<file path="src/rtl/huil_status_encoder.sv">
// Window-averages amplitude samples and encodes a 0..7 stress status with downward hysteresis.
// Latency 1 cycle after the completing sample; no backpressure. Optional macro STATUS_HOLD_EN delays decreases.
module huil_status_encoder #(
    parameter int SAMPLE_W = 8,
    parameter int WIN_LOG2 = 6,
    parameter int HYST     = 4,
    parameter int HOLD_WIN = 4
) (
    input  logic                clk,
    input  logic                reset,
    input  logic [SAMPLE_W-1:0] sample_in,
    input  logic                sample_valid,
    output logic [2:0]          status,
    output logic                status_update,
    output logic [SAMPLE_W-1:0] level
);
    localparam int ACC_W  = SAMPLE_W + WIN_LOG2;
    localparam int HYST_W = $clog2(HYST + 1);
    localparam int CMP_W  = ((SAMPLE_W > HYST_W) ? SAMPLE_W : HYST_W) + 1;
    localparam logic [CMP_W-1:0] HYST_C = CMP_W'(HYST);

    logic [ACC_W-1:0]    acc_q, acc_d;
    logic [WIN_LOG2-1:0] cnt_q, cnt_d;
    logic [2:0]          status_q, status_d;
    logic [SAMPLE_W-1:0] level_q, level_d;
    logic                upd_q, upd_d;

    logic [ACC_W-1:0]    sum;
    logic [SAMPLE_W-1:0] avg;
    logic [SAMPLE_W-1:0] thresh;
    logic [2:0]          raw;
    logic                win_done;
    logic                dec_cond;

    assign sum      = acc_q + ACC_W'(sample_in);
    assign avg      = sum[ACC_W-1:WIN_LOG2];
    assign raw      = avg[SAMPLE_W-1 -: 3];
    assign thresh   = {status_q, {(SAMPLE_W-3){1'b0}}};
    assign win_done = sample_valid && (cnt_q == '1);
    // Widened compare so avg + HYST cannot wrap below the bucket floor.
    assign dec_cond = (raw < status_q) && ((CMP_W'(avg) + HYST_C) < CMP_W'(thresh));

`ifdef STATUS_HOLD_EN
    localparam logic [3:0] HOLD_C = 4'(HOLD_WIN);
    logic [3:0] hold_q, hold_d;
`endif

    always_comb begin
        acc_d    = acc_q;
        cnt_d    = cnt_q;
        level_d  = level_q;
        status_d = status_q;
        upd_d    = 1'b0;
`ifdef STATUS_HOLD_EN
        hold_d   = hold_q;
`endif
        if (sample_valid) begin
            if (win_done) begin
                acc_d   = '0;
                cnt_d   = '0;
                level_d = avg;
                upd_d   = 1'b1;
`ifdef STATUS_HOLD_EN
                // Any window not qualifying as a decrease breaks the consecutive run.
                hold_d = '0;
                if (raw > status_q) begin
                    status_d = raw;
                end else if (dec_cond) begin
                    if (hold_q + 4'd1 >= HOLD_C) begin
                        status_d = raw;
                    end else begin
                        hold_d = hold_q + 4'd1;
                    end
                end
`else
                if ((raw > status_q) || dec_cond) begin
                    status_d = raw;
                end
`endif
            end else begin
                acc_d = sum;
                cnt_d = cnt_q + 1'b1;
            end
        end
    end

    always_ff @(posedge clk) begin
        if (reset) begin
            acc_q    <= '0;
            cnt_q    <= '0;
            status_q <= '0;
            level_q  <= '0;
            upd_q    <= 1'b0;
`ifdef STATUS_HOLD_EN
            hold_q   <= '0;
`endif
        end else begin
            acc_q    <= acc_d;
            cnt_q    <= cnt_d;
            status_q <= status_d;
            level_q  <= level_d;
            upd_q    <= upd_d;
`ifdef STATUS_HOLD_EN
            hold_q   <= hold_d;
`endif
        end
    end

    assign status        = status_q;
    assign status_update = upd_q;
    assign level         = level_q;

endmodule

</file>
<file path="config.mk">
export PLATFORM = asap7
export DESIGN_NAME = huil_status_encoder
export DESIGN_NICKNAME = d
export VERILOG_FILES = /design/src/rtl/huil_status_encoder.sv
export SDC_FILE = /design/constraint.sdc
export NUM_CORES = 1
export LEC_CHECK = 0
export ABC_AREA = 1
export ABC_CLOCK_PERIOD_IN_PS = 1030
export BUFFER_PORTS_ARGS = -buffer_cell BUFx2_ASAP7_75t_R
export CAP_MARGIN = 10
export CORE_UTILIZATION = 45
export CORNER = TC
export DETAILED_ROUTE_END_ITERATION = 8
export PLACE_DENSITY = 0.65
export SLEW_MARGIN = 10
export SYNTH_ARGS = -nofsm -noshare
export SYNTH_HDL_FRONTEND = slang
export SYNTH_SLANG_ARGS = --single-unit
</file>
<file path="constraint.sdc">
# times in ps, capacitances in fF
create_clock -name clk -period 1030 [get_ports clk]
set_input_delay 257.5 -clock clk [delete_from_list [all_inputs] [get_ports clk]]
set_output_delay 257.5 -clock clk [all_outputs]
set_load 3 [all_outputs]
</file>
<file path="asap7_excerpts/config.mk">
# Excerpt of asap7/config.mk
# The design's config.mk overrides what is set with ?=.
export DONT_USE_CELLS          = *x1p*_ASAP7* *xp*_ASAP7*
export DONT_USE_CELLS          += SDF* ICG*
export IO_PLACER_H             ?= M4
export IO_PLACER_V             ?= M5
export MIN_ROUTING_LAYER       ?= M2
export MIN_CLK_ROUTING_LAYER   ?= M4
export MAX_ROUTING_LAYER       ?= M7
</file>
<file path="asap7_excerpts/tech.lef">
# Excerpt of asap7/lef/asap7_tech_1x_201209.lef
LAYER M2
  TYPE ROUTING ;
  DIRECTION HORIZONTAL ;
  WIDTH 0.018 ;
  PITCH 0.045 0.036 ;
END M2
LAYER M3
  TYPE ROUTING ;
  DIRECTION VERTICAL ;
  PITCH 0.036 ;
  WIDTH 0.018 ;
END M3
LAYER M4
  TYPE ROUTING ;
  DIRECTION HORIZONTAL ;
  PITCH 0.048 ;
  WIDTH 0.024 ;
END M4
LAYER M5
  TYPE ROUTING ;
  DIRECTION VERTICAL ;
  PITCH 0.048 ;
  WIDTH 0.024 ;
END M5
LAYER M6
  TYPE ROUTING ;
  DIRECTION HORIZONTAL ;
  PITCH 0.064 ;
  WIDTH 0.032 ;
END M6
LAYER M7
  TYPE ROUTING ;
  DIRECTION VERTICAL ;
  PITCH 0.064 ;
  WIDTH 0.032 ;
  TYPE ROUTING ;
  DIRECTION VERTICAL ;
END M7
# Excerpt of asap7/lef/asap7sc7p5t_28_R_1x_220121a.lef
SITE asap7sc7p5t
  CLASS CORE ;
  SIZE 0.054 BY 0.270 ;
END asap7sc7p5t
</file>
<file path="asap7_excerpts/setRC.tcl">
# Excerpt of asap7/setRC.tcl
# kohm/um and fF/um, for estimates until the routed wires are extracted.
set_layer_rc -layer M2 -resistance 4.62311E-02 -capacitance 1.84542E-01
set_layer_rc -layer M3 -resistance 3.63251E-02 -capacitance 1.53955E-01
set_layer_rc -layer M4 -resistance 2.03083E-02 -capacitance 1.89434E-01
set_layer_rc -layer M5 -resistance 1.93005E-02 -capacitance 1.71593E-01
set_layer_rc -layer M6 -resistance 1.18619E-02 -capacitance 1.76146E-01
set_layer_rc -layer M7 -resistance 1.25311E-02 -capacitance 1.47030E-01
set_wire_rc -signal -resistance 3.23151E-02 -capacitance 1.73323E-01
set_wire_rc -clock -resistance 5.13971E-02 -capacitance 1.44549E-01
</file>
<file path="asap7_excerpts/cells.lib">
/* Parts of the Liberty data used for synthesis and timing (excerpt, values as in the source). It
   holds, for a selection of cell families, the type with the most total area after synthesis of the
   first run. Some cells of the worst setup path after layout of the first run are included. Some of
   that path's arcs have their delay table, with only the index points near the path's slews and
   loads. Where several tables fit an arc's edges, the slowest sets its delay; tables that set no
   delay on this path are left out. All files have the units and conditions of the first. Other
   cells, attributes and tables are omitted. */
/* asap7/lib/NLDM/asap7sc7p5t_AO_RVT_TT_nldm_211120.lib.gz */
library (asap7sc7p5t_AO_RVT_TT_nldm_211120) {
  delay_model : table_lookup;
  capacitive_load_unit (1,ff);
  leakage_power_unit : "1pW";
  time_unit : "1ps";
  voltage_unit : "1V";
  nom_temperature : 25;
  nom_voltage : 0.7;
  operating_conditions (PVT_0P7V_25C) {
    process : 1;
    temperature : 25;
    voltage : 0.7;
  }
  lu_table_template (delay_template_7x7_x1) {
    variable_1 : input_net_transition;
    variable_2 : total_output_net_capacitance;
  }
  cell (AOI21x1_ASAP7_75t_R) {
    area : 0.11664;
    leakage_power () {
      value : 126.959;
    }
    pin (Y) {
      direction : output;
      function : "(!A1 * !B) + (!A2 * !B)";
      max_capacitance : 23.04;
      timing () {
        related_pin : "A2";
        timing_sense : negative_unate;
        timing_type : combinational;
        cell_rise (delay_template_7x7_x1) {
          index_1 ("5, 10, 20");
          index_2 ("0.36, 0.72");
          values ( \
            "8.81627, 10.2534", \
            "10.205, 11.6247", \
            "12.4691, 14.1163" \
          );
        }
      }
    }
    pin (A1) {
      direction : input;
      capacitance : 1.11252;
    }
    pin (A2) {
      direction : input;
      capacitance : 0.963289;
    }
    pin (B) {
      direction : input;
      capacitance : 1.13437;
    }
  }
}
/* asap7/lib/NLDM/asap7sc7p5t_INVBUF_RVT_TT_nldm_220122.lib.gz */
library (asap7sc7p5t_INVBUF_RVT_TT_nldm_211120) {
  lu_table_template (delay_template_7x7_x1) {
    variable_1 : input_net_transition;
    variable_2 : total_output_net_capacitance;
  }
  cell (INVx1_ASAP7_75t_R) {
    area : 0.04374;
    leakage_power () {
      value : 51.1588;
    }
    pin (Y) {
      direction : output;
      function : "!A";
      max_capacitance : 46.08;
      timing () {
        related_pin : "A";
        timing_sense : negative_unate;
        timing_type : combinational;
        cell_rise (delay_template_7x7_x1) {
          index_1 ("10, 20, 40");
          index_2 ("0.72, 1.44, 2.88");
          values ( \
            "8.69936, 11.6159, 17.3129", \
            "11.5932, 15.2686, 21.1646", \
            "15.6899, 20.6986, 28.2361" \
          );
        }
      }
    }
    pin (A) {
      direction : input;
      capacitance : 0.619928;
    }
  }
}
/* asap7/lib/NLDM/asap7sc7p5t_OA_RVT_TT_nldm_211120.lib.gz */
library (asap7sc7p5t_OA_RVT_TT_nldm_211120) {
  lu_table_template (delay_template_7x7_x1) {
    variable_1 : input_net_transition;
    variable_2 : total_output_net_capacitance;
  }
  cell (OAI21x1_ASAP7_75t_R) {
    area : 0.11664;
    pin (Y) {
      direction : output;
      function : "(!A1 * !A2) + (!B)";
      max_capacitance : 46.08;
      timing () {
        related_pin : "B";
        timing_sense : negative_unate;
        timing_type : combinational;
        when : "(!A1 * A2)";
        cell_fall (delay_template_7x7_x1) {
          index_1 ("5, 10, 20, 40");
          index_2 ("1.44, 2.88");
          values ( \
            "10.3949, 14.5718", \
            "11.8825, 16.1018", \
            "15.0063, 19.373", \
            "19.4435, 25.0625" \
          );
        }
      }
    }
    pin (A1) {
      direction : input;
      capacitance : 1.1124;
    }
    pin (A2) {
      direction : input;
      capacitance : 0.952497;
    }
    pin (B) {
      direction : input;
      capacitance : 1.25069;
    }
  }
}
/* asap7/lib/NLDM/asap7sc7p5t_SEQ_RVT_TT_nldm_220123.lib */
library (asap7sc7p5t_SEQ_RVT_TT_nldm_220123) {
  cell (DFFHQNx1_ASAP7_75t_R) {
    area : 0.2916;
    leakage_power () {
      value : 229.737;
    }
    pin (QN) {
      direction : output;
      function : "IQN";
      max_capacitance : 46.08;
    }
    pin (CLK) {
      direction : input;
      capacitance : 0.474736;
    }
    pin (D) {
      direction : input;
      capacitance : 0.558822;
    }
    ff (IQN,IQNN) {
      clocked_on : "CLK";
      next_state : "!D";
    }
  }
}
/* asap7/lib/NLDM/asap7sc7p5t_SIMPLE_RVT_TT_nldm_211120.lib.gz */
library (asap7sc7p5t_SIMPLE_RVT_TT_nldm_211120) {
  lu_table_template (delay_template_7x7_x1) {
    variable_1 : input_net_transition;
    variable_2 : total_output_net_capacitance;
  }
  cell (FAx1_ASAP7_75t_R) {
    area : 0.20412;
    pin (CON) {
      direction : output;
      function : "(!A * !B) + (!A * !CI) + (!B * !CI)";
      max_capacitance : 46.08;
      timing () {
        related_pin : "CI";
        timing_sense : negative_unate;
        timing_type : combinational;
        when : "(!A * B)";
        cell_rise (delay_template_7x7_x1) {
          index_1 ("10, 20, 40");
          index_2 ("0.72, 1.44, 2.88");
          values ( \
            "20.0723, 25.8776, 37.3081", \
            "23.0903, 28.9828, 40.3977", \
            "29.4827, 35.5839, 47.0042" \
          );
        }
      }
    }
    pin (SN) {
      direction : output;
      function : "(A * B * !CI) + (A * !B * CI) + (!A * B * CI) + (!A * !B * !CI)";
      max_capacitance : 46.08;
    }
    pin (A) {
      direction : input;
      capacitance : 1.82696;
    }
    pin (B) {
      direction : input;
      capacitance : 1.99671;
    }
    pin (CI) {
      direction : input;
      capacitance : 1.49446;
    }
  }
  cell (NOR2x1_ASAP7_75t_R) {
    area : 0.08748;
    leakage_power () {
      value : 82.0628;
    }
    pin (Y) {
      direction : output;
      function : "(!A * !B)";
      max_capacitance : 46.08;
      timing () {
        related_pin : "B";
        timing_sense : negative_unate;
        timing_type : combinational;
        cell_fall (delay_template_7x7_x1) {
          index_1 ("20, 40, 80");
          index_2 ("1.44, 2.88");
          values ( \
            "14.8341, 19.867", \
            "19.5744, 26.2043", \
            "25.9605, 35.1044" \
          );
        }
      }
    }
    pin (A) {
      direction : input;
      capacitance : 1.00136;
    }
    pin (B) {
      direction : input;
      capacitance : 1.01718;
    }
  }
  cell (XOR2x2_ASAP7_75t_R) {
    area : 0.16038;
    leakage_power () {
      value : 239.295;
    }
    pin (Y) {
      direction : output;
      function : "(A * !B) + (!A * B)";
      max_capacitance : 92.16;
    }
    pin (A) {
      direction : input;
      capacitance : 0.920837;
    }
    pin (B) {
      direction : input;
      capacitance : 0.972031;
    }
  }
}
</file>
# Word-level counts from Yosys, hierarchy flattened
# Index checks and enable logic that the tools add are counted.
# op_classes
n_bitwise,1
addsub,3
n_eq_ne,1
n_lt_le_gt_ge,3
n_mux,3
reduce_logical,6
# op_table
operator,n
$add A14 B8 Y14,1
$mux W14,1
$add A8 B3 Y9 const B,1
$lt A9 B8 Y1,1
$add A6 B1 Y6 const B,1
$eq A6 B6 Y1 const B,1
$mux W6,1
$gt A3 B3 Y1,1
$lt A3 B3 Y1,1
$reduce_and A3 Y1,1
$logic_and A1 B1 Y1,2
$reduce_and A2 Y1,1
$reduce_or A2 Y1,1
$logic_or A1 B1 Y1,1
$mux W1,1
$not A1 Y1,1
# totals
elab_cells,22
out_inout_bits,12
reg_bits,32

# Logic depth before layout (Yosys ltp)
# Gate-level depths: netlist of the first run.
# logic_depth
depth_word,6
mapped_depth,17
depth_no_buf,17

# Least setup slack after synthesis of the first run
# OpenSTA, ideal clock, no wires.
# synth_timing
kind,input port to flip-flop
startpoint,input port sample_in[0]
endpoint,register status_q[0] (netlist: status[0])
path_buffers,0
arrival_time_ps,561.5
path_stages,17
slack_ps,447.6
cell_sequence,INVx1 NOR2x1 FAx1 INVx1 OAI21x1 AOI21x1 NAND2x1 AOI21x1 NAND2x1 AOI21x1 INVx1 OAI21x1 NOR2x2 INVx2 AOI21x1 NAND2x1 AOI21x1
# synth_via
elab_chain_cells,6
word_cells_on_any_way,8
cone_classes,add/sub: 2; order compare: 3; reduce/logical: 3
# synth_lines
item,line_no,text
from (decl),11,"input logic [SAMPLE_W-1:0] sample_in,"
$add A14 B8 Y14 (*),35,assign sum = acc_q + ACC_W'(sample_in);
$add A8 B3 Y9,41,assign dec_cond = (raw < status_q) && ((CMP_W'(avg) + HYST_C) < CMP_W'(thresh));
$lt A9 B8 Y1,41,
$logic_and A1 B1 Y1,41,
$logic_or A1 B1 Y1,76,if ((raw > status_q) || dec_cond) begin
$reduce_and A3 Y1 (no source line),n/a,
to (signal assigned),100,status_q <= status_d;
to (decl),24,"logic [2:0] status_q, status_d;"
# Every way passes the cells marked *; elsewhere a longest branch is shown, timed or not.
# A chain may end at the register's enable or synchronous reset.

# Worst setup path after layout of the first run
# layout_timing
startpoint,input port sample_in[0]
endpoint,register status_q[1] (netlist: status[1])
# Same word-level chain as after synthesis.

# Use of the excerpt's cells after synthesis of the first run
# synth_cell_usage
lib_cell,n,area_um2
DFFHQNx1,32,9.331
NOR2x1,32,2.799
XOR2x2,15,2.406
INVx1,52,2.274
AOI21x1,18,2.100
OAI21x1,17,1.983
FAx1,1,0.204
other types (22),112,11.883
all cells,279,32.980

# Cell delays on the worst setup path of the routed design of the first run
# With extracted wires. A load is pins plus wire; the timer also models wire resistance, so a delay can differ from the table's value at that load.
# layout_path_start
kind,input port to flip-flop
input_arrival_ps,257.5
# layout_path_arcs
lib_cell,pins,edge_in_out,input_wire_delay_ps,input_slew_ps,fanout,load_cap_fF,cell_delay_ps,t_out_ps
BUFx2,A to Y,fall to fall,0.0,0.1,2,1.73,17.4,274.9
INVx1,A to Y,fall to rise,0.1,10.7,2,2.07,14.3,289.3
NOR2x1,B to Y,rise to fall,0.1,21.4,2,2.70,19.6,309.0
FAx1,CI to CON,fall to rise,0.2,29.6,3,2.79,42.8,352.0
INVx1,A to Y,rise to fall,0.2,68.7,1,1.35,21.2,373.4
OAI21x1,B to Y,fall to rise,0.1,24.2,2,1.73,13.9,387.5
AOI21x1,A2 to Y,rise to fall,0.1,25.4,3,2.71,18.2,405.7
NAND2x1,B to Y,fall to rise,0.2,25.0,1,1.06,16.2,422.1
AOI21x1,A2 to Y,rise to fall,0.1,17.1,4,5.15,22.9,445.1
NAND2x1,B to Y,fall to rise,1.1,41.2,3,2.41,27.7,473.9
AOI21x1,A1 to Y,rise to fall,0.1,35.0,3,3.10,24.2,498.2
INVx1,A to Y,fall to rise,0.1,29.3,1,1.36,17.2,515.6
OAI21x1,B to Y,rise to fall,0.1,19.7,1,2.04,16.7,532.4
NOR2x2,A to Y,fall to rise,0.2,21.3,2,2.61,16.1,548.6
INVx2,A to Y,rise to fall,0.3,17.4,1,1.21,8.5,557.4
AOI21x1,A1 to Y,fall to rise,0.1,8.5,3,3.37,21.1,578.5
NAND2x1,B to Y,rise to fall,0.3,42.1,1,1.10,15.2,594.0
AOI21x1,A2 to Y,fall to rise,0.1,17.5,1,0.65,13.2,607.3
# layout_capture
arrival_time_ps,607.3
required_ps,1066.8
slack_ps,459.5

==> results of run 1 <==
[state kept, by name, indices dropped and copies added (netlist names)]
name	cells
status_update	1
level	8
cnt_q	6
acc_q	14
status	3
[power groups by stage]
stage | combinational, mW | sequential [mW] | clock, mW
finish | 0.0229 | 0.0406 | 0.0329
global placement | 0.0230 | 0.0422 | 0
floorplan | 0.0219 | 0.0415 | 0
CTS | 0.0231 | 0.0406 | 0.0335
global route | 0.0241 | 0.0407 | 0.0346
detailed placement | 0.0229 | 0.0423 | 0
[worst max path at each step]
stage	slack (ps)	cells past startpoint	start	endpoint
after floorplan	448	17	sample_in[0]	status[0]$_SDFFE_PP0P_
after global placement	410	18	sample_in[0]	status[1]$_SDFFE_PP0P_
after detailed placement	402	18	sample_in[0]	status[1]$_SDFFE_PP0P_
after CTS	461	18	sample_in[0]	status[1]$_SDFFE_PP0P_
after global routing	444	18	sample_in[0]	status[2]$_SDFFE_PP0P_
final	460	18	sample_in[0]	status[1]$_SDFFE_PP0P_
[cells in the mapped netlist (3+ instances only)]
library cell / n
INVx1: 52
DFFHQNx1: 32
NOR2x1: 32
NAND2x1: 22
AND2x2: 19
AOI21x1: 18
OAI21x1: 17
XOR2x2: 15
AO22x1: 11
AND3x1: 9
AO21x1: 9
BUFx2: 5
OA21x2: 5
AO32x1: 4
NAND3x1: 4
BUFx6f: 3
INVx2: 3
NAND2x2: 3
[worst register-to-register path, delay by kind of cell, from the launching register on]
| family | cells | stage delay (ps) |
|---|---|---|
| AOI/OAI and AO/OA | 6 | 121 |
| and+or+nand+nor | 5 | 78 |
| xor gates and xnor gates | 1 | 39 |
| adders and majority gates | 1 | 41 |
| DFF | 1 | 74 |
| buffers and inverters | 2 | 57 |
[metal layers]
layer,track usage,part of all wire,vias to the layer above
M6,0,0,0
M4,0.0194,0.061,22
M1,-,-,912
M2,0.139,0.43,1138
M7,0,0,-
M5,0.0175,0.027,0
M3,0.117,0.48,77
[layout make-up]
class                           instances  area [sq um]
Clock inverter                          1        0.0729
Clock buffer                            7          1.01
Tap cell                               62          1.81
Multi-Input combinational cell        183          20.3
Fill cell                             404          34.9
Timing Repair Buffer                   22          1.60
Sequential cell                        32          9.33
Inverter                               55          2.45
[cells by family (layout without fill, tap and decap cells)]
family	after synthesis	after routing	synth area share
AND/OR/NAND/NOR	94	94	0.271
XOR/XNOR	20	20	0.0986
adder cells (fa/ha/maj)	1	1	0.00619
AO/OA/AOI/OAI	68	68	0.239
flip-flops	32	32	0.283
buffers and inverters	64	85	0.102
==> results.cfg, run 1 <==
[synthesis]
avgSynthCellArea_sq_um = 0.118
ys.flop_type = DFFHQNx1
netlist_area_sq_um = 33.0
synth_cells = 279
ys_seq_area_frac = 0.283
yosysWarnings = 1
synth_fp_nets = 291
synthTopCellsByArea = DFFHQNx1 28%, NOR2x1 8.5%, XOR2x2 7.3%
yosysTopAreaCellShare = 0.283
synth_cell_type_count = 29
yosys.area.top_type = DFFHQNx1
ys_ff_latch = 32
async_flop_share = 0

[pwr]
powerDensity_nw_per_um2 = 2640
clockPowerShare = 0.342
comb_power_share = 0.238
power.total_uw = 96.4
internal_power_uw = 68.1
p_leak_nw = 31.7
switching_share = 0.294
peakVddDrop_uv = 734
pwr-share-seq = 0.421
p_sw_uw = 28.3

[cells_and_area]
diodes = 0
fin_util = 0.512
layout-drive-gt1-share = 0.267
post-route-cell-area_sq_um = 36.6
nets = 311
layout_common_cells = 52 x INVx1, 32 x NOR2x1, 32 x DFFHQNx1, 27 x BUFx2, 22 x NAND2x1
instances_no_fill = 362
layout_commonest_cell = INVx1
area_growth_pct = 10.8

[floorplanning]
ios = 23
core_sq_um = 71.4
dieArea_sq_um = 112
die_h_microns = 10.6
num_rows = 31
die-width_microns = 10.6
start_util = 0.462

[sta]
drv_slew = 0
min_period_over_period = 0.554
fin_skew_ps = 4.75
holdWs_ps = 62.3
layout_setup_ws_ps = 460
fmax_mhz = 1750
setup_violations = 0
tightest_slew_ps = 97.9
relSlewSlack = 0.694
post-route-min-period_ps = 570
rsz0062_at_grt = no
hold_viol_final = 0
fin_setup_tns_ps = 0

[clocking]
clock-sinks = 32
clock_latency_ps = 53
cts_buffers = 5
cts_resized = 0
ctsRootBufferMaster = BUFx2
cts_tree = built
holdBufCountCts = 0
clk_pin_slew_ps = 34
cts_htree_levels = 2
cts_setup_buffers = 0
cts_buffer_depth = 2

[grt]
grt_start_max_net_pins = 15
gr-total-overflow = 0
grt_pass1_wl_microns = 869
track_usage = 0.0604
first_global_vias = 2011

[detailed_routing]
dr.pass1.iters = 3
wl_m4_microns = 32
wl_per_cell_microns = 1.45
m2Wirelength_microns = 225
wl_m3_microns = 251
avgViaCountPerCell = 5.94
drt_iter0_drc = 37
drc = 0
ant_nets = 0
wirelength_microns = 525
vias = 2149

[critical_path]
critPathMaxFanout = 4
crit_chain = BUFx2 > INVx1 > NOR2x1 > FAx1 > INVx1 > OAI21x1 > AOI21x1 > NAND2x1 > AOI21x1 > NAND2x1 > AOI21x1 > INVx1 > OAI21x1 > NOR2x2 > INVx2 > AOI21x1 > NAND2x1 > AOI21x1
r2r_end = status[1]$_SDFFE_PP0P_
r2r_start = acc_q[1]$_SDFFE_PP0P_
cp_data_required_time_ps = 1067
crit_path_start_kind = primary input
r2r_slack_ps = 607
cp_slowest_stage_delay_ps = 43
path_class = primary input to flip-flop
cpMostUsedCell = AOI21x1
critPathCaptureType = flip-flop
cp.arrival_ps = 607
reg2regPathDepth = 15
path_buf_inv = 5
slowest_stage = FAx1
path_delay_family = compound AO/OA/AOI/OAI gates

[placed_design]
port_buffers = 22
post-place-ws_ps = 402
gp_congestion = 0.531
placedInstanceArea_sq_um = 35.5
numPlacedInstances = 354
post-dp-hpwl_microns = 417

[min_path]
hp-start = level[7]$_SDFFE_PP0P_
whs_endpoint = level[7]$_SDFFE_PP0P_
holdPathStages = 2
hold_path.class = flip-flop to flip-flop

[run_status]
status = complete, no violations

[job]
maxCapViolCount = 0
Note: power is estimated with default switching activity, not from simulation.
==> run 2, diff against run 1 <==
- ABC_CLOCK_PERIOD_IN_PS: 1030 -> 460
- PLACE_DENSITY: 0.65 -> 0.67
- clock period: 1030 -> 460 ps (I/O delays scaled with it)
==> run 2 against run 1 <==
Compared with the run above:
- highest routed layer unchanged
- clock skew increased by 1.1 ps
- design area up 1.7%
- worst hold slack worse by 0.12 ps
- largest cell class unchanged
- largest power group unchanged
==> results.cfg, run 2 (same netlist as run 1, synthesis figures left out) <==
[run_status]
status = complete, no violations

[sta]
relSlewSlack = 0.690
rsz0062_at_grt = no
post-route-min-period_ps = 412
setup_violations = 0
hold_viol_final = 0
tightest_slew_ps = 99.3
drv_slew = 0
fmax_mhz = 2430
min_period_over_period = 0.895
fin_skew_ps = 5.80

[detailed_routing]
avgViaCountPerCell = 5.92
wirelength_microns = 537
wl_per_cell_microns = 1.45
drc = 0
drt_iter0_drc = 30
dr.pass1.iters = 2
ant_nets = 0
vias = 2189

[cells_and_area]
layout_common_cells = 52 x INVx1, 32 x NOR2x1, 32 x DFFHQNx1, 27 x BUFx2, 22 x NAND2x1
area_growth_pct = 12.7
largest_reg_flops = 14
layout_commonest_cell = INVx1
top_register = acc_q
layout-drive-gt1-share = 0.286
diodes = 0
nets = 319
instances_no_fill = 370

[critical_path]
r2r_end = status[0]$_SDFFE_PP0P_
critPathMaxFanout = 4
critPathCaptureType = flip-flop
critPathLaunch = acc_q[1]$_SDFFE_PP0P_
cp_data_required_time_ps = 499
path_class = flip-flop to flip-flop
reg2regPathDepth = 15
cp.arrival_ps = 451
crit_path_start_kind = flip-flop
r2r_start = acc_q[1]$_SDFFE_PP0P_
r2r_slack_ps = 48

[floorplanning]
dieArea_sq_um = 112
start_util = 0.462
die_h_microns = 10.6
die-width_microns = 10.6
num_rows = 31
ios = 23
core_sq_um = 71.4

[clocking]
cts_htree_levels = 2
cts_setup_buffers = 0
clock_latency_ps = 54
holdBufCountCts = 0
cts_buffer_depth = 2
clock-sinks = 32
ctsRootBufferMaster = BUFx2
cts_resized = 0
clk_pin_slew_ps = 37
cts_buffers = 5
cts_tree = built

[pwr]
power.total_uw = 212
peakVddDrop_uv = 1540
p_leak_nw = 32.8
powerDensity_nw_per_um2 = 5710

[placed_design]
port_buffers = 22
numPlacedInstances = 362
gp_congestion = 0.524
post-dp-hpwl_microns = 427

[min_path]
whs_endpoint = level[7]$_SDFFE_PP0P_
holdPathStages = 2
hp-start = level[7]$_SDFFE_PP0P_
hold_path.class = flip-flop to flip-flop

[grt]
first_global_vias = 2087
gr-total-overflow = 0
track_usage = 0.0631
grt_pass1_wl_microns = 897
grt_start_max_net_pins = 15

[job]
maxCapViolCount = 0
run 2: final cells by class:
| cell class | count | area [sq um] |
|---|---|---|
| inverters | 55 | 2.45 |
| well taps | 62 | 1.81 |
| flip-flops and latches | 32 | 9.33 |
| multi-input cells | 183 | 20.3 |
| clock inverters | 2 | 0.190 |
| clock buffers | 6 | 0.802 |
| fillers | 405 | 34.2 |
| repair buffers | 30 | 2.30 |
run 2: worst max-delay path by stage:
| stage | to | cells past startpoint |
|---|---|---|
| after floorplan | status[0]$_SDFFE_PP0P_ | 17 |
| after global placement | status[1]$_SDFFE_PP0P_ | 18 |
| after detailed placement | status[1]$_SDFFE_PP0P_ | 18 |
| after CTS | status[0]$_SDFFE_PP0P_ | 15 |
| after global routing | status[0]$_SDFFE_PP0P_ | 15 |
| final | status[0]$_SDFFE_PP0P_ | 15 |
run 2: critical path, stage by stage (launching register included):
cell and delay (ps):
DFFHQNx1 75, INVx1 34, FAx1 38, INVx1 21, OAI21x1 16, AOI21x1 18
NAND2x1 12, AOI21x1 29, XOR2x2 37, NAND2x1 15, OAI21x1 16, NAND2x2 19
NOR2x1 14, AOI21x1 24, NAND2x1 15, AOI21x1 13
run 2: through the flow:
| stage | worst slack, ps | util | hold WS, ps | instance area [sq um] | setup TNS, ps |
|---|---|---|---|---|---|
| 6_report | 48.4 | 0.520 | 62.2 | 37.2 | 0 |
| 2_1_floorplan | 20.1 | - | 68.5 | 33.0 | 0 |
| 5_1_grt | 26.4 | 0.520 | 64.0 | 37.2 | 0 |
| 4_1_cts | 47.5 | 0.520 | 62.9 | 37.2 | 0 |
| 3_5_place_dp | -5.77 | 0.507 | 63.8 | 36.2 | -16.8 |
| 3_3_place_gp | 0.194 | 0.507 | 63.2 | 36.2 | 0 |
run 2: metal layers:
metal	wire length, microns	part of all wire	vias up	track usage
M1	-	-	927	-
M2	221	0.41	1172	0.142
M3	262	0.49	72	0.125
M4	35	0.065	18	0.0190
M5	17	0.032	0	0.0201
M6	0	0	0	0
M7	0	0	-	0
run 2: report_power, final:
group / internal, mW / switching, mW
combinational: 0.0249 / 0.0277
clock: 0.0350 / 0.0337
sequential: 0.0861 / 0.00473
==> run 3, diff against run 2 <==
- ABC_AREA: 1 -> default
- CORE_MARGIN: default -> 1.5
==> run 3 against run 2 <==
Compared with the run above:
- fmax shrank 5.5%
- synthesized cell count grew 3.2%
- flip-flop and latch count is the same
- largest cell class unchanged
- critical path type unchanged
- critical path depth shrank 3
- critical endpoint is now status[2]$_SDFFE_PP0P_
==> results.cfg, run 3 <==
[critical_path]
cp_data_required_time_ps = 511
path_buf_inv = 2
cp_slowest_stage_delay_ps = 63
critPathMaxFanout = 6
crit_end = status[2]$_SDFFE_PP0P_
r2r_end = status[2]$_SDFFE_PP0P_
critPathCaptureType = flip-flop
cp.arrival_ps = 486
reg2regPathDepth = 12
crit_path_start_kind = flip-flop
crit_chain = INVx1 > AND2x4 > FAx1 > INVx1 > MAJx2 > MAJx2 > AOI221x1 > OR4x2 > AO21x2 > AO33x2 > OA31x2 > OA221x2
r2r_start = acc_q[0]$_SDFFE_PP0P_
path_class = flip-flop to flip-flop
r2r_slack_ps = 25
cp.depth = 12
path_delay_family = compound AO/OA/AOI/OAI gates
critPathLaunch = acc_q[0]$_SDFFE_PP0P_
slowest_stage = DFFHQNx1

[sta]
tightest_slew_ps = 165
min_period_over_period = 0.947
rsz0062_at_grt = no
setup_violations = 0
drv_slew = 0
post-route-min-period_ps = 435
hold_viol_final = 0
fin_skew_ps = 4.54
fin_setup_tns_ps = 0
fmax_mhz = 2300
layout_setup_ws_ps = 24.5
relSlewSlack = 0.484

[synthesis]
synth_most_common_cell = INVx1
yosysWarnings = 1
ys_ff_latch = 32
synth_common_cells = 33 x INVx1, 32 x DFFHQNx1, 22 x NAND2x1, 22 x OA21x2, 19 x OR3x1
ys.flop_type = DFFHQNx1
ys_seq_area_frac = 0.266
netlist_area_sq_um = 35.1
avgSynthCellArea_sq_um = 0.122
async_flop_share = 0
synth_cells = 288
synth_cell_type_count = 41
synthTopCellsByArea = DFFHQNx1 27%, OA21x2 6.4%, XNOR2x2 6.4%
synth_fp_nets = 300
yosysTopAreaCellShare = 0.266
yosys.area.top_type = DFFHQNx1

[detailed_routing]
ant_nets = 0
avgViaCountPerCell = 6.83
dr.pass1.iters = 2
vias = 2624
drc = 0
drt_iter0_drc = 61
wl_per_cell_microns = 1.73
wirelength_microns = 666

[cells_and_area]
layout_commonest_cell = INVx1
layout-drive-gt1-share = 0.434
nFillCells = 411
fin_util = 0.523
diodes = 0
largest_reg_flops = 14
layout_common_cells = 33 x INVx1, 32 x DFFHQNx1, 28 x BUFx2, 22 x NAND2x1, 22 x OA21x2
area_growth_pct = 13.3
post-route-cell-area_sq_um = 39.8
nets = 331
seq_area_sq_um = 9.33
multi_input_area_sq_um = 22.7
top_register = acc_q

[clocking]
cts_buffer_depth = 2
cts_setup_buffers = 0
ctsRootBufferMaster = BUFx2
cts_tree = built
cts_buffers = 5
clock_latency_ps = 53
clock-sinks = 32
clk_pin_slew_ps = 34
holdBufCountCts = 0
cts_htree_levels = 2
cts_resized = 0

[floorplanning]
start_util = 0.461
dieArea_sq_um = 140
ios = 23
core_sq_um = 76.0
num_rows = 32
die-width_microns = 11.8
die_h_microns = 11.8

[min_path]
hold_path.class = flip-flop to flip-flop

[placed_design]
gp_congestion = 0.572
post-dp-hpwl_microns = 508
placedInstanceArea_sq_um = 38.8
post-place-ws_ps = -26.2
port_buffers = 22

[job]
maxCapViolCount = 0

[grt]
first_global_vias = 2461
grt_start_max_net_pins = 26
grt_pass1_wl_mm = 1.11
track_usage = 0.0605
gr-total-overflow = 0

[pwr]
power.total_uw = 213
p_leak_nw = 36.8
powerDensity_nw_per_um2 = 5350
peakVddDrop_uv = 1440

[run_status]
status = complete, no violations
## run 3: worst min-delay path, cell delays in order (launching register included)
cell	delay (ps)
DFFHQNx1	59
OAI21x1	10
AND3x1	16
## run 3: cell type report
type,count,area share
multi-input combinational,203,0.572
sequential,32,0.235
timing repair buffer,39,0.0777
tap,64,0.0469
inverter,38,0.0436
clock buffer,8,0.0249
## run 3: worst min-delay path by stage
stage,start,to,cells after the start
6_report,cnt_q[3]$_SDFFE_PP0P_,cnt_q[3]$_SDFFE_PP0P_,2
5_1_grt,cnt_q[3]$_SDFFE_PP0P_,cnt_q[3]$_SDFFE_PP0P_,2
4_1_cts,cnt_q[1]$_SDFFE_PP0P_,cnt_q[1]$_SDFFE_PP0P_,2
3_5_place_dp,cnt_q[1]$_SDFFE_PP0P_,cnt_q[1]$_SDFFE_PP0P_,2
3_3_place_gp,cnt_q[1]$_SDFFE_PP0P_,cnt_q[1]$_SDFFE_PP0P_,2
2_1_floorplan,cnt_q[3]$_SDFFE_PP0P_,cnt_q[3]$_SDFFE_PP0P_,2
## run 3: stage by stage
step / hold WS [ps] / std cells
floorplan: 64.2 / 288
global placement: 65.3 / 376
detailed placement: 66.9 / 376
CTS: 66.0 / 384
global route: 70.1 / 384
finish: 65.4 / 384
## run 3: power by group
part	total, mW	switching, mW	leakage, nW	internal, mW
Combinational	0.0528	0.0254	28.5	0.0274
Clock	0.0691	0.0305	1.26	0.0386
Sequential	0.0906	0.00464	7.07	0.0860
Total	0.213	0.0606	36.8	0.152
## run 3: logic make-up (layout without fill, tap and decap cells)
family                     Yosys count  after routing  share of synthesized area
DFF                                 32             32                      0.266
xor gates and xnor gates            18             18                     0.0827
buffers and inverters               53             85                     0.0873
adders and majority gates            4              4                     0.0170
AOI/OAI and AO/OA                   72             72                      0.254
and+or+nand+nor                    109            109                      0.293
## run 3: layer usage
layer / up-vias / track usage / routed length, microns
M2: 1427 / 0.136 / 282
M6: 0 / 0 / 0
M4: 19 / 0.0191 / 47
M5: 0 / 0.0152 / 16
M1: 1059 / - / -
M7: - / 0 / 0
M3: 119 / 0.123 / 319
